===== src/rtl/div_unit.sv =====
// Signed 32-bit iterative divider: one restoring-division step per clock,
// MIPS-style HI (remainder) / LO (quotient) result registers.
module div_unit #(
  parameter int DIV_STEPS = 32
) (
  input  logic        clk,
  input  logic        reset,
  input  logic [1:0]  divControl,
  input  logic [31:0] aIn,
  input  logic [31:0] bIn,
  output logic [31:0] hiOut,
  output logic [31:0] loOut,
  output logic        divBusy,
  output logic        divDone,
  output logic        div0
);

  localparam int CNT_W = $clog2(DIV_STEPS + 1);
  localparam logic [CNT_W-1:0] LAST_STEP = CNT_W'(DIV_STEPS - 1);

  localparam logic [1:0] CMD_START = 2'b01;
  localparam logic [1:0] CMD_ABORT = 2'b11;

  typedef enum logic [1:0] {
    IDLE = 2'b00,
    CALC = 2'b01,
    DONE = 2'b10
  } state_e;

  state_e           state_q;
  logic [CNT_W-1:0] cnt_q;
  logic [31:0]      rem_q;
  logic [31:0]      quo_q;
  logic [31:0]      dvsr_q;
  logic             neg_quo_q;
  logic             neg_rem_q;
  logic [31:0]      hi_q;
  logic [31:0]      lo_q;
  logic             busy_q;
  logic             done_q;
  logic             div0_q;

  logic [31:0] a_mag;
  logic [31:0] b_mag;
  logic [32:0] trial_rem;
  logic [32:0] trial_diff;
  logic        step_keep;
  logic [31:0] rem_d;
  logic [31:0] quo_d;
  logic [31:0] lo_d;
  logic [31:0] hi_d;
  logic        start_cmd;
  logic        abort_cmd;

  // NOTE: every signal in this block is assigned on every path, so no latch is inferred.
  always_comb begin
    start_cmd = (divControl == CMD_START);
    abort_cmd = (divControl == CMD_ABORT);

    // 0x80000000 maps to itself, which is exactly 2^31 read as unsigned.
    a_mag = aIn[31] ? (~aIn + 32'd1) : aIn;
    b_mag = bIn[31] ? (~bIn + 32'd1) : bIn;

    // quo_q doubles as the dividend shift register: its MSB feeds the remainder
    // while the new quotient bit enters at the LSB.
    trial_rem  = {rem_q, quo_q[31]};
    trial_diff = trial_rem - {1'b0, dvsr_q};
    step_keep  = ~trial_diff[32];
    rem_d      = step_keep ? trial_diff[31:0] : trial_rem[31:0];
    quo_d      = {quo_q[30:0], step_keep};

    lo_d = neg_quo_q ? (~quo_q + 32'd1) : quo_q;
    hi_d = neg_rem_q ? (~rem_q + 32'd1) : rem_q;
  end

  // NOTE: sequential state uses non-blocking assignments so every register
  // samples pre-edge values regardless of statement order.
  always_ff @(posedge clk or negedge reset) begin
    if (!reset) begin
      state_q   <= IDLE;
      cnt_q     <= '0;
      rem_q     <= '0;
      quo_q     <= '0;
      dvsr_q    <= '0;
      neg_quo_q <= 1'b0;
      neg_rem_q <= 1'b0;
      hi_q      <= '0;
      lo_q      <= '0;
      busy_q    <= 1'b0;
      done_q    <= 1'b0;
      div0_q    <= 1'b0;
    end else begin
      done_q <= 1'b0;
      div0_q <= 1'b0;
      busy_q <= 1'b0;

      unique case (state_q)
        IDLE: begin
          if (start_cmd) begin
            if (bIn == '0) begin
              div0_q <= 1'b1;
            end else begin
              rem_q     <= '0;
              quo_q     <= a_mag;
              dvsr_q    <= b_mag;
              neg_quo_q <= aIn[31] ^ bIn[31];
              neg_rem_q <= aIn[31];
              cnt_q     <= '0;
              state_q   <= CALC;
            end
          end
        end

        CALC: begin
          // Abort wins even on the edge that would complete the final step.
          if (abort_cmd) begin
            state_q <= IDLE;
          end else begin
            busy_q <= 1'b1;
            rem_q  <= rem_d;
            quo_q  <= quo_d;
            cnt_q  <= cnt_q + CNT_W'(1);
            if (cnt_q == LAST_STEP) begin
              state_q <= DONE;
            end
          end
        end

        DONE: begin
          if (!abort_cmd) begin
            lo_q   <= lo_d;
            hi_q   <= hi_d;
            done_q <= 1'b1;
          end
          state_q <= IDLE;
        end

        default: state_q <= IDLE;
      endcase
    end
  end

  assign hiOut   = hi_q;
  assign loOut   = lo_q;
  assign divBusy = busy_q;
  assign divDone = done_q;
  assign div0    = div0_q;

endmodule


===== config.mk =====
export PLATFORM = ihp-sg13g2
export DESIGN_NAME = div_unit
export DESIGN_NICKNAME = d
export VERILOG_FILES = /design/src/rtl/div_unit.sv
export SDC_FILE = /design/constraint.sdc
export NUM_CORES = 1
export LEC_CHECK = 0
export ABC_AREA = 1
export BUFFER_PORTS_ARGS = -buffer_cell sg13g2_buf_2
export CAP_MARGIN = 20
export CORE_UTILIZATION = 55
export CTS_CLUSTER_DIAMETER = 120
export CTS_CLUSTER_SIZE = 4
export DETAILED_ROUTE_END_ITERATION = 8
export PLACE_DENSITY = 0.76
export SLEW_MARGIN = 20
export SYNTH_ARGS = -nofsm -noshare
export SYNTH_HDL_FRONTEND = slang
export SYNTH_SLANG_ARGS = --single-unit

===== constraint.sdc =====
create_clock -name clk -period 4.61 [get_ports clk]
set_input_delay 0.922 -clock clk [delete_from_list [all_inputs] [get_ports clk]]
set_output_delay 0.922 -clock clk [all_outputs]
set_load 0.01 [all_outputs]

==> key figures, run 1 <==
Detailed routing
  – Vias per inst: 5.885
  – ANT nets after route: 0
  – Vias: 9,916
  – Post-route DRC violation count: 0
  – Metal2 WL: 20,870 um
  – Metal3 WL: around 16,000 um
  – Drt initial violations: roughly 620
  – Wire length on Metal4: 1292 um
  – Routed Wire Length: 38,260 um
  – DRT Pass-1 Iters: 5
  – Routed WL per cell: 22.70 um

Power and ir drop
  – Comb pwr share: 0.316
  – Leak: 966.8 nW
  – Flop pwr share: 0.440
  – Power Total: 6.278 mW
  – Clock share of power: 0.244
  – P_int: 4.352 mW
  – P_sw: 1.925 mW
  – Sw frac: 0.3066
  – Power density cells: 275.8 nW/um^2
  – Peak supply drop: 11.16 mV

Placement
  – I/O Buffers: 134
  – GP Congestion: about 0.5
  – Hpwl dp: 29,860 um

Yosys
  – Main combinational cell family by area after synthesis: simple AND/OR/NAND/NOR gates
  – XOR/XNOR Fraction of Synth Area: 0.08420
  – Synth warnings: 1
  – Largest area contributor in the netlist: dfrbpq_1
  – Synth top area cells: dfrbpq_1 42%, nand2_1 8.9%, o21ai_1 7.9%
  – Mux cell area share after synthesis: 0
  – Synth top area share: 0.4166
  – Synthesized area: between 20,000 and 25,000 um^2
  – Mean post-synth cell area: 14.07 um^2
  – Post-synthesis register bit count: roughly 170
  – Compound-gate portion of the synthesized area: 0.1500
  – Cells after Synth: around 1,400
  – Post-synthesis cell type count: 32
  – Post-synth net total: 1,514
  – Simple-gate area share of the yosys netlist: 0.2462
  – Sequential share of the synthesized area: 0.4166

Layout
  – Register area: between 8000 and 9000 um^2
  – Fin nets: ~1,700
  – Filler cell count: a little under 2,000
  – Area grow syn2layout: 11.91%
  – Area occupied by multi-input gates: between 9000 and 10,000 um^2
  – # diodes: 0
  – Layout cell share with drive strength beyond 1: 0.1674

Floorplan
  – I/O pin count: 135
  – Initial Utilization: 0.5606
  – Core footprint: 36,290 um^2
  – # Taps: 0
  – Core Rows: 50
  – Die X: 227.3 um
  – Die area: 51,670 um^2
  – Die Ht: 227.3 um

Worst hold path
  – WHS Path Cells: 2
  – Hold WC Path Type: reg -> reg

Clock network
  – Clock tree from TritonCTS: done
  – CTS Sinks: 173
  – Clk buf depth: 3
  – Clk pin slew, worst setup/hold paths: 0.03 ns
  – CTS buffer count: 49
  – CTS Hold Bufs: 0
  – Post-CTS Setup Inserts: 0
  – CTS resizes: 0
  – Clock latency on the worst-skew pair: between 0.3 and 0.4 ns
  – H-tree depth: 5
  – Clk root buf: buf_8

Critical path
  – Critical path class: in -> reg
  – R2r setup slk: 0.93 ns
  – Worst path max stage delay: around 0.2 ns
  – Worst setup EP type: register
  – Worst reg2reg endpoint: rem_q[6]
  – Critical path startpoint: bIn[2]
  – CP top delay family: simple AND/OR/NAND/NOR gates
  – CP dominant cell by count: nor2_2
  – Worst setup SP type: primary input
  – Worst path bufs/invs: 8
  – Setup crit end: rem_q[13]
  – Worst reg2reg path startpoint: dvsr_q[1]
  – Data required, critical path: between 4 and 5 ns
  – Critical path arrival: 4.35 ns
  – CP max-delay cell: buf_1
  – Reg2reg path depth: 42
  – Max FO, Critical Path: 8
  – Worst path depth: 37

GRT
  – Global-route usage over all layers: 0.09801
  – Metal4 Resource Use GR: 0
  – GR Layer Usage Metal2: 0.2517
  – Global routing's busiest layer: Metal2
  – First-pass GRT wire length: 61,230 um
  – Largest net degree at the start of global routing: 17
  – Metal3 Usage GRT: 0.1506
  – Total grt overflow: 0
  – Vias in the first global route: 9,887
  – Initial antenna violation count: 0

STA
  – Final TNS setup: 0 ns
  – Clock Skew: 0.008198 ns
  – Worst-Margin Slew: 0.3545 ns
  – RSZ-0062 raised after global routing: no
  – Slew Limit Headroom: 0.8586
  – Final hold vios: 0
  – Final setup vio count: 0
  – Max-fanout violation count: 1
  – Fmax: 244.2 MHz
  – Max-slew violation count: 0
  – Minimum clock period: 4.095 ns
  – Final period utilization: 0.8882

Status
  – Violated checks: fanout limit
  – Outcome: finished, violations left

Run
  – Max-cap violations: 0
## registers in the layout (all words and copies together) (netlist names), 2 cells and up
name / count
state_q: 2
quo_q: 32
loOut: 32
hiOut: 32
dvsr_q: 32
cnt_q: 6
rem_q: 32
## how the worst min path moves through the flow
stage          startpoint    endpoint  slack, ns
3_3_place_gp     cnt_q[5]    cnt_q[5]       0.28
4_1_cts         hiOut[31]   hiOut[31]       0.30
2_1_floorplan    cnt_q[4]    cnt_q[4]       0.26
6_report       dvsr_q[23]  dvsr_q[23]       0.30
5_1_grt          cnt_q[4]    cnt_q[4]       0.32
3_5_place_dp     loOut[8]    loOut[8]       0.29
## placed cells by master, fill, tap and decap left out, types with 26 or more instances in the layout
cell,n
nand2_1,249
o21ai_1,177
dfrbpq_1,173
nor2_1,154
a21oi_1,141
buf_2,134
inv_1,129
buf_1,115
xnor2_1,92
nand3_1,69
buf_8,33
inv_2,32
nand2b_1,28
xor2_1,26
## through the flow
step | util | instances | area [um^2] | hold slack, ns | setup slack, ns
detailed placement | 0.5840 | 1623 | 21190 | 0.2929 | 0.1788
finish | 0.6274 | 1685 | 22770 | 0.2989 | 0.5154
CTS | 0.6274 | 1685 | 22770 | 0.3027 | 0.5769
global placement | 0.5840 | 1623 | 21190 | 0.2806 | 0.3615
floorplan | - | 1446 | 20340 | 0.2646 | 0.9287
global route | 0.6274 | 1685 | 22770 | 0.3162 | 0.2667
## worst register-to-register path: cells and delay by family (launching register included)
kind	cells	stage delay (ns)
flip-flops	1	0.17
buffers and inverters	4	0.58
AO/OA/AOI/OAI	2	0.18
AND/OR/NAND/NOR	36	2.64
## power by group through the flow
stage	Combinational, mW	Sequential, mW	Clock [mW]
after detailed placement	1.96	2.77	0
final	1.98	2.76	1.53
after global placement	1.91	2.77	0
after floorplan	1.69	2.70	0
after CTS	1.98	2.76	1.55
after global routing	2.24	2.79	1.61
## synthesized netlist by cell type (all sizes together)
cell      n
nand3    69
buf      72
a21oi   144
or2       3
and2      4
o21ai   177
a22oi    10
xnor2    92
nor4      1
nand4     5
dfrbpq  173
nor2b    14
nor3     19
inv     150
nand2   262
a221oi    1
nand3b   14
xor2     26
nor2    177
nand2b   33
## logic make-up (layout without fill, tap and decap cells)
kind of cell / count (synthesis) / count (layout)
AND/OR/NAND/NOR: 601 / 601
flip-flops: 173 / 173
buffers and inverters: 222 / 461
XOR/XNOR: 118 / 118
AO/OA/AOI/OAI: 332 / 332
## final cells by class
| class | instances | share of cell area |
|---|---|---|
| timing repair buffer | 249 | 0.09006 |
| inverter | 150 | 0.03921 |
| sequential | 173 | 0.3723 |
| multi-input combinational | 1051 | 0.4293 |
| clock buffer | 49 | 0.06607 |
| clock inverter | 13 | 0.003108 |
## per-layer routing
| layer | share of wire | up-vias |
|---|---|---|
| Metal4 | 0.034 | 0 |
| Metal1 | - | 5257 |
| Metal5 | 0 | - |
| Metal3 | 0.42 | 223 |
| Metal2 | 0.55 | 4436 |
Power figures use the tool's default switching activity.
==> inputs of run 2 (changes only) <==
Settings changed: MAX_ROUTING_LAYER set to Metal4.
==> run 2 against run 1 <==
Net effect:
- flip-flop and latch count unchanged
- worst setup slack gained 0.0018 ns
- global-route usage grew 3.8 points
- sequential share of layout area did not move
- non-clock buffer count stayed put
- register-to-register slack about the same
- routed wire length down 0.16%
- clock power hardly changed
- the flow still finishes with violations (fanout limit)
- cell area unchanged
- core utilization did not move
- highest routed layer unchanged
==> key figures, run 2 (synthesized netlist as in run 1, its figures left out) <==
Detailed routing
  – Vias: 9,860 (-0.56%)
  – Post-route DRC violation count: 0 (unchanged)
  – ANT nets after route: 0 (unchanged)
  – Metal2 WL: 21,020 um (+0.72%)
  – Metal3 WL: 16,030 um (-0.43%)
  – Vias per inst: 5.852 (-0.56%)
  – Highest routed metal layer: Metal4
  – DRT Pass-1 Iters: 4 (-1)
  – Routed WL per cell: 22.67 um (-0.16%)
  – Routed Wire Length: 38,200 um (-0.16%)
  – Drt initial violations: 464 (-25%)
  – Wire length on Metal4: 1151 um (-11%)

GRT
  – Global-route usage over all layers: 0.1356 (+0.03756)
  – Largest net degree at the start of global routing: 17 (unchanged)
  – First-pass GRT wire length: 61,380 um (+0.25%)
  – Vias in the first global route: 9,933 (+0.47%)
  – Initial antenna violation count: 0 (unchanged)
  – Total grt overflow: 0 (unchanged)

Power and ir drop
  – Peak supply drop: 11.12 mV (-0.34%)
  – Leak: 966.8 nW (unchanged)
  – Power density cells: 275.6 nW/um^2 (about the same)

Placement
  – I/O Buffers: 134 (unchanged)
  – Placed cells: 1,623 (unchanged)
  – GP Congestion: 0.6029 (+24%)
  – Hpwl dp: 29,860 um (unchanged)

Critical path
  – Critical path class: in -> reg
  – Worst setup EP type: register
  – CP max-delay cell: buf_1
  – Max FO, Critical Path: 8 (unchanged)
  – Data required, critical path: 4.86 ns (about the same)
  – CP dominant cell by count: nor2_2
  – Worst path max stage delay: 0.20 ns (about the same)
  – Critical path arrival: 4.34 ns (about the same)
  – Worst setup SP type: primary input

Clock network
  – CTS Hold Bufs: 0 (unchanged)
  – CTS resizes: 0 (unchanged)
  – Clk pin slew, worst setup/hold paths: 0.03 ns (about the same)
  – Clock tree from TritonCTS: done
  – Post-CTS Setup Inserts: 0 (unchanged)
  – H-tree depth: 5 (unchanged)
  – CTS buffer count: 49 (unchanged)
  – Clk buf depth: 3 (unchanged)
  – Clk root buf: buf_8
  – Clock latency on the worst-skew pair: 0.37 ns (about the same)
  – CTS Sinks: 173 (unchanged)

Status
  – Violated checks: fanout limit
  – Outcome: finished, violations left

Floorplan
  – # Taps: 0 (unchanged)
  – I/O pin count: 135 (unchanged)
  – Die X: 227.3 um (unchanged)
  – Core footprint: 36,290 um^2 (unchanged)
  – Initial Utilization: 0.5606 (unchanged)
  – Die area: 51,670 um^2 (unchanged)
  – Die Ht: 227.3 um (unchanged)
  – Core Rows: 50 (unchanged)

Layout
  – Non-Filler Instances: 1,685 (unchanged)
  – Most common cell after layout, fill and taps aside: nand2_1
  – Area grow syn2layout: 11.91% (unchanged)
  – Most frequent cells in the layout: 249 x nand2_1, 177 x o21ai_1, 173 x dfrbpq_1
  – Layout cell share with drive strength beyond 1: 0.1674 (unchanged)
  – Filler cell count: 1,971 (unchanged)
  – Fin nets: 1,742 (unchanged)
  – # diodes: 0 (unchanged)

STA
  – Clock Skew: 0.007230 ns (-0.0009678 ns)
  – Final TNS setup: 0 ns (unchanged)
  – Fmax: 244.3 MHz (about the same)
  – Max-slew violation count: 0 (unchanged)
  – Final setup vio count: 0 (unchanged)
  – Final period utilization: 0.8878 (about the same)
  – Final hold vios: 0 (unchanged)
  – RSZ-0062 raised after global routing: no
  – Worst-Margin Slew: 0.3515 ns (-0.002924 ns)
  – Max-fanout violation count: 1 (unchanged)
  – Slew Limit Headroom: 0.8598 (+0.001166)
  – Minimum clock period: 4.093 ns (-0.001794 ns)

Worst hold path
  – Hold WC Path Type: reg -> reg

Run
  – Max-cap violations: 0 (unchanged)
## run 2: cell counts in the layout (fill, tap and decap cells not counted)
Identical to the previous run, type by type.
## run 2: per-layer routing
metal / vias to the layer above / global-route usage
Metal1: 5257 / -
Metal2: 4404 / 0.2520
Metal3: 199 / 0.1506
Metal4: 0 / 0
Metal5: - / -
## run 2: through the flow
step                        util  hold WS, ns  setup slack [ns]  power, mW  cell area [um^2]
after global placement    0.5840       0.2806            0.3615      4.678             21190
after floorplan                -       0.2646            0.9287      4.392             20340
final                     0.6274       0.2988            0.5172      6.274             22770
after CTS                 0.6274       0.3027            0.5769      6.287             22770
after detailed placement  0.5840       0.2929            0.1788      4.728             21190
after global routing      0.6274       0.3162            0.2719      6.642             22770
## run 2: final cells by class
cell class              count  area (um^2)  area share
clock inverters            13        70.76    0.003108
inverters                 150        892.7     0.03921
clock buffers              49         1504     0.06607
multi-input cells        1051         9772      0.4293
flip-flops and latches    173         8475      0.3723
repair buffers            249         2050     0.09006
## run 2: final timing paths
check / from / end / slack, ns / cells past startpoint
max: bIn[2] / rem_q[13] / 0.52 / 37
min: dvsr_q[23] / dvsr_q[23] / 0.30 / 2
max reg2reg: dvsr_q[1] / rem_q[4] / 0.92 / 42
min reg2reg: dvsr_q[23] / dvsr_q[23] / 0.30 / 2
max in group asynchronous: reset / hiOut[12] / 2.69 / 5
min in group asynchronous: reset / loOut[8] / 0.80 / 1
## run 2: power by group
| part | switching [mW] | internal [mW] | total (mW) |
|---|---|---|---|
| clock | 0.492 | 1.04 | 1.53 |
| sequential | 0.225 | 2.54 | 2.76 |
| combinational | 1.20 | 0.778 | 1.98 |
## run 2: critical path, delay by kind of cell
family	cells	cell delay [ns]
buffers and inverters	8	0.66
AND/OR/NAND/NOR	29	2.75
==> inputs of run 3 (changes only) <==
Settings changed: CORE_UTILIZATION 55 to 45, PLACE_DENSITY 0.76 to 0.64, SLEW_MARGIN 20 to 5.
Clock period 4.61 ns to 5.2 ns, I/O delays scaled along.
==> run 3 against run 2 <==
Net effect:
- the flow still finishes with violations (fanout limit)
- via count shrank 1.0%
- non-clock buffer count shrank 1
- final cell count is essentially flat
- flip-flop and latch count is the same
- clock skew is essentially flat
- critical endpoint is now dvsr_q[7]
- largest cell class unchanged
==> key figures, run 3 (synthesized netlist as in run 1, its figures left out) <==
Detailed routing
  – Wire length on Metal4: 965 um (-16%)
  – DRT Pass-1 Iters: 4 (unchanged)
  – Metal3 WL: 17,510 um (+9.2%)
  – Vias per inst: 5.794 (-0.99%)
  – Vias: 9,757 (-1.0%)
  – Metal2 WL: 21,010 um (about the same)
  – Drt initial violations: 396 (-15%)
  – Post-route DRC violation count: 0 (unchanged)
  – Routed Wire Length: 39,490 um (+3.4%)
  – ANT nets after route: 0 (unchanged)
  – Routed WL per cell: 23.45 um (+3.4%)

STA
  – Final setup vio count: 0 (unchanged)
  – Final TNS setup: 0 ns (unchanged)
  – Final period utilization: 0.8319
  – RSZ-0062 raised after global routing: no
  – Fmax: 231.2 MHz
  – Max-fanout violation count: 1 (unchanged)
  – Worst-Margin Slew: 0.3359 ns (-0.01564 ns)
  – Final hold vios: 0 (unchanged)
  – Minimum clock period: 4.326 ns
  – Max-slew violation count: 0 (unchanged)
  – Slew Limit Headroom: 0.8660 (+0.006237)
  – Clock Skew: 0.006942 ns (-0.0002879 ns)

GRT
  – First-pass GRT wire length: 62,950 um (+2.6%)
  – Largest net degree at the start of global routing: 17 (unchanged)
  – Initial antenna violation count: 0 (unchanged)
  – Global-route usage over all layers: 0.1181 (-0.01744)
  – Vias in the first global route: 9,908 (-0.25%)
  – Total grt overflow: 0 (unchanged)

Critical path
  – Worst setup SP type: primary input
  – Worst path bufs/invs: 10 (+2)
  – Critical path class: in -> reg
  – CP max-delay cell: buf_1
  – Max FO, Critical Path: 7 (-1)
  – Data required, critical path: 5.44 ns (+0.58 ns)
  – CP top delay family: simple AND/OR/NAND/NOR gates
  – Worst path max stage delay: 0.18 ns (-0.02 ns)
  – Critical path arrival: 4.57 ns (+0.23 ns)
  – CP dominant cell by count: nor2_2
  – Worst setup EP type: register

Floorplan
  – Initial Utilization: 0.4612 (-0.09939)
  – Die X: 247.6 um (+8.9%)
  – I/O pin count: 135 (unchanged)
  – # Taps: 0 (unchanged)
  – Core footprint: 44,110 um^2 (+22%)
  – Core Rows: 55 (+10%)
  – Die area: 61,320 um^2 (+19%)
  – Die Ht: 247.6 um (+8.9%)

Power and ir drop
  – Power density cells: 244.8 nW/um^2 (-11%)
  – P_int: 3.858 mW (-11%)
  – Comb pwr share: 0.316 (about the same)
  – P_sw: 1.712 mW (-11%)
  – Leak: 1448 nW (+50%)
  – Clock share of power: 0.245 (about the same)
  – Peak supply drop: 18.48 mV (+66%)
  – Power Total: 5.571 mW (-11%)
  – Flop pwr share: 0.439 (about the same)
  – Sw frac: 0.3073 (+0.001137)

Clock network
  – Clk buf depth: 3 (unchanged)
  – Post-CTS Setup Inserts: 0 (unchanged)
  – CTS buffer count: 49 (unchanged)
  – Clock tree from TritonCTS: done
  – CTS Sinks: 173 (unchanged)
  – CTS resizes: 0 (unchanged)
  – Clock latency on the worst-skew pair: 0.37 ns (about the same)
  – CTS Hold Bufs: 0 (unchanged)
  – Clk pin slew, worst setup/hold paths: 0.03 ns (about the same)
  – Clk root buf: buf_8
  – H-tree depth: 5 (unchanged)

Layout
  – Area grow syn2layout: 11.87% (about the same)
  – Most common cell after layout, fill and taps aside: nand2_1
  – Fin nets: 1,741 (-0.057%)
  – Layout cell share with drive strength beyond 1: 0.1675 (about the same)
  – # diodes: 0 (unchanged)
  – Most frequent cells in the layout: 249 x nand2_1, 177 x o21ai_1, 173 x dfrbpq_1

Placement
  – GP Congestion: 0.6196 (+2.8%)
  – I/O Buffers: 134 (unchanged)
  – Hpwl dp: 31,330 um (+4.9%)

Run
  – Max-cap violations: 0 (unchanged)

Status
  – Outcome: finished, violations left
  – Violated checks: fanout limit

Worst hold path
  – Hold WC Path Type: reg -> reg
## run 3: changes by cell type in the layout (fill, tap and decap cells not counted), sizes merged
cell | previous run | this run
buf | 298 | 297
## run 3: through the flow
step                      area [um^2]  instances  hold slack, ns  utilization  setup WS [ns]
after floorplan                 20340       1446          0.2646            -          1.401
after CTS                       22760       1684          0.2904       0.5160         0.9162
final                           22760       1684          0.2861       0.5160         0.8739
after global routing            22760       1684          0.3059       0.5160         0.5492
after global placement          21180       1622          0.2767       0.4803         0.6228
after detailed placement        21180       1622          0.2820       0.4803         0.5321
## run 3: cell type report
class	instances	area, um^2
Clock buffer	49	1504
Clock inverter	13	70.76
Fill cell	2639	21350
Inverter	150	892.7
Multi-Input combinational cell	1051	9772
Sequential cell	173	8475
Timing Repair Buffer	248	2043
## run 3: worst paths after layout
kind                                start   endpoint  slack, ns  depth (start not counted)
worst max-delay path               bIn[0]  dvsr_q[7]       0.87                         38
max in group asynchronous           reset  dvsr_q[6]       3.10                          6
min in group asynchronous           reset   loOut[9]       0.92                          1
worst min register to register   cnt_q[4]   cnt_q[4]       0.29                          2
worst max register to register  quo_q[31]   rem_q[8]       1.25                         41
worst min-delay path             cnt_q[4]   cnt_q[4]       0.29                          2
## run 3: power groups by stage
stage	combinational [mW]	sequential, mW	clock [mW]
after CTS	1.76	2.45	1.38
after detailed placement	1.75	2.46	0
after global routing	1.99	2.48	1.44
after global placement	1.73	2.46	0
final	1.76	2.44	1.36
after floorplan	1.50	2.40	0
## run 3: tightest hold or removal path, stage by stage, from the launching register on
cell      delay, ns
dfrbpq_1       0.17
a21oi_1        0.04
nor2_1         0.04
## run 3: per-layer routing
layer   GRT usage  share of wire  vias up
Metal1          -              -     5258
Metal2     0.2127           0.53     4336
Metal3     0.1362           0.44      163
Metal4  0.0003545          0.024        0
Metal5          -              0        -
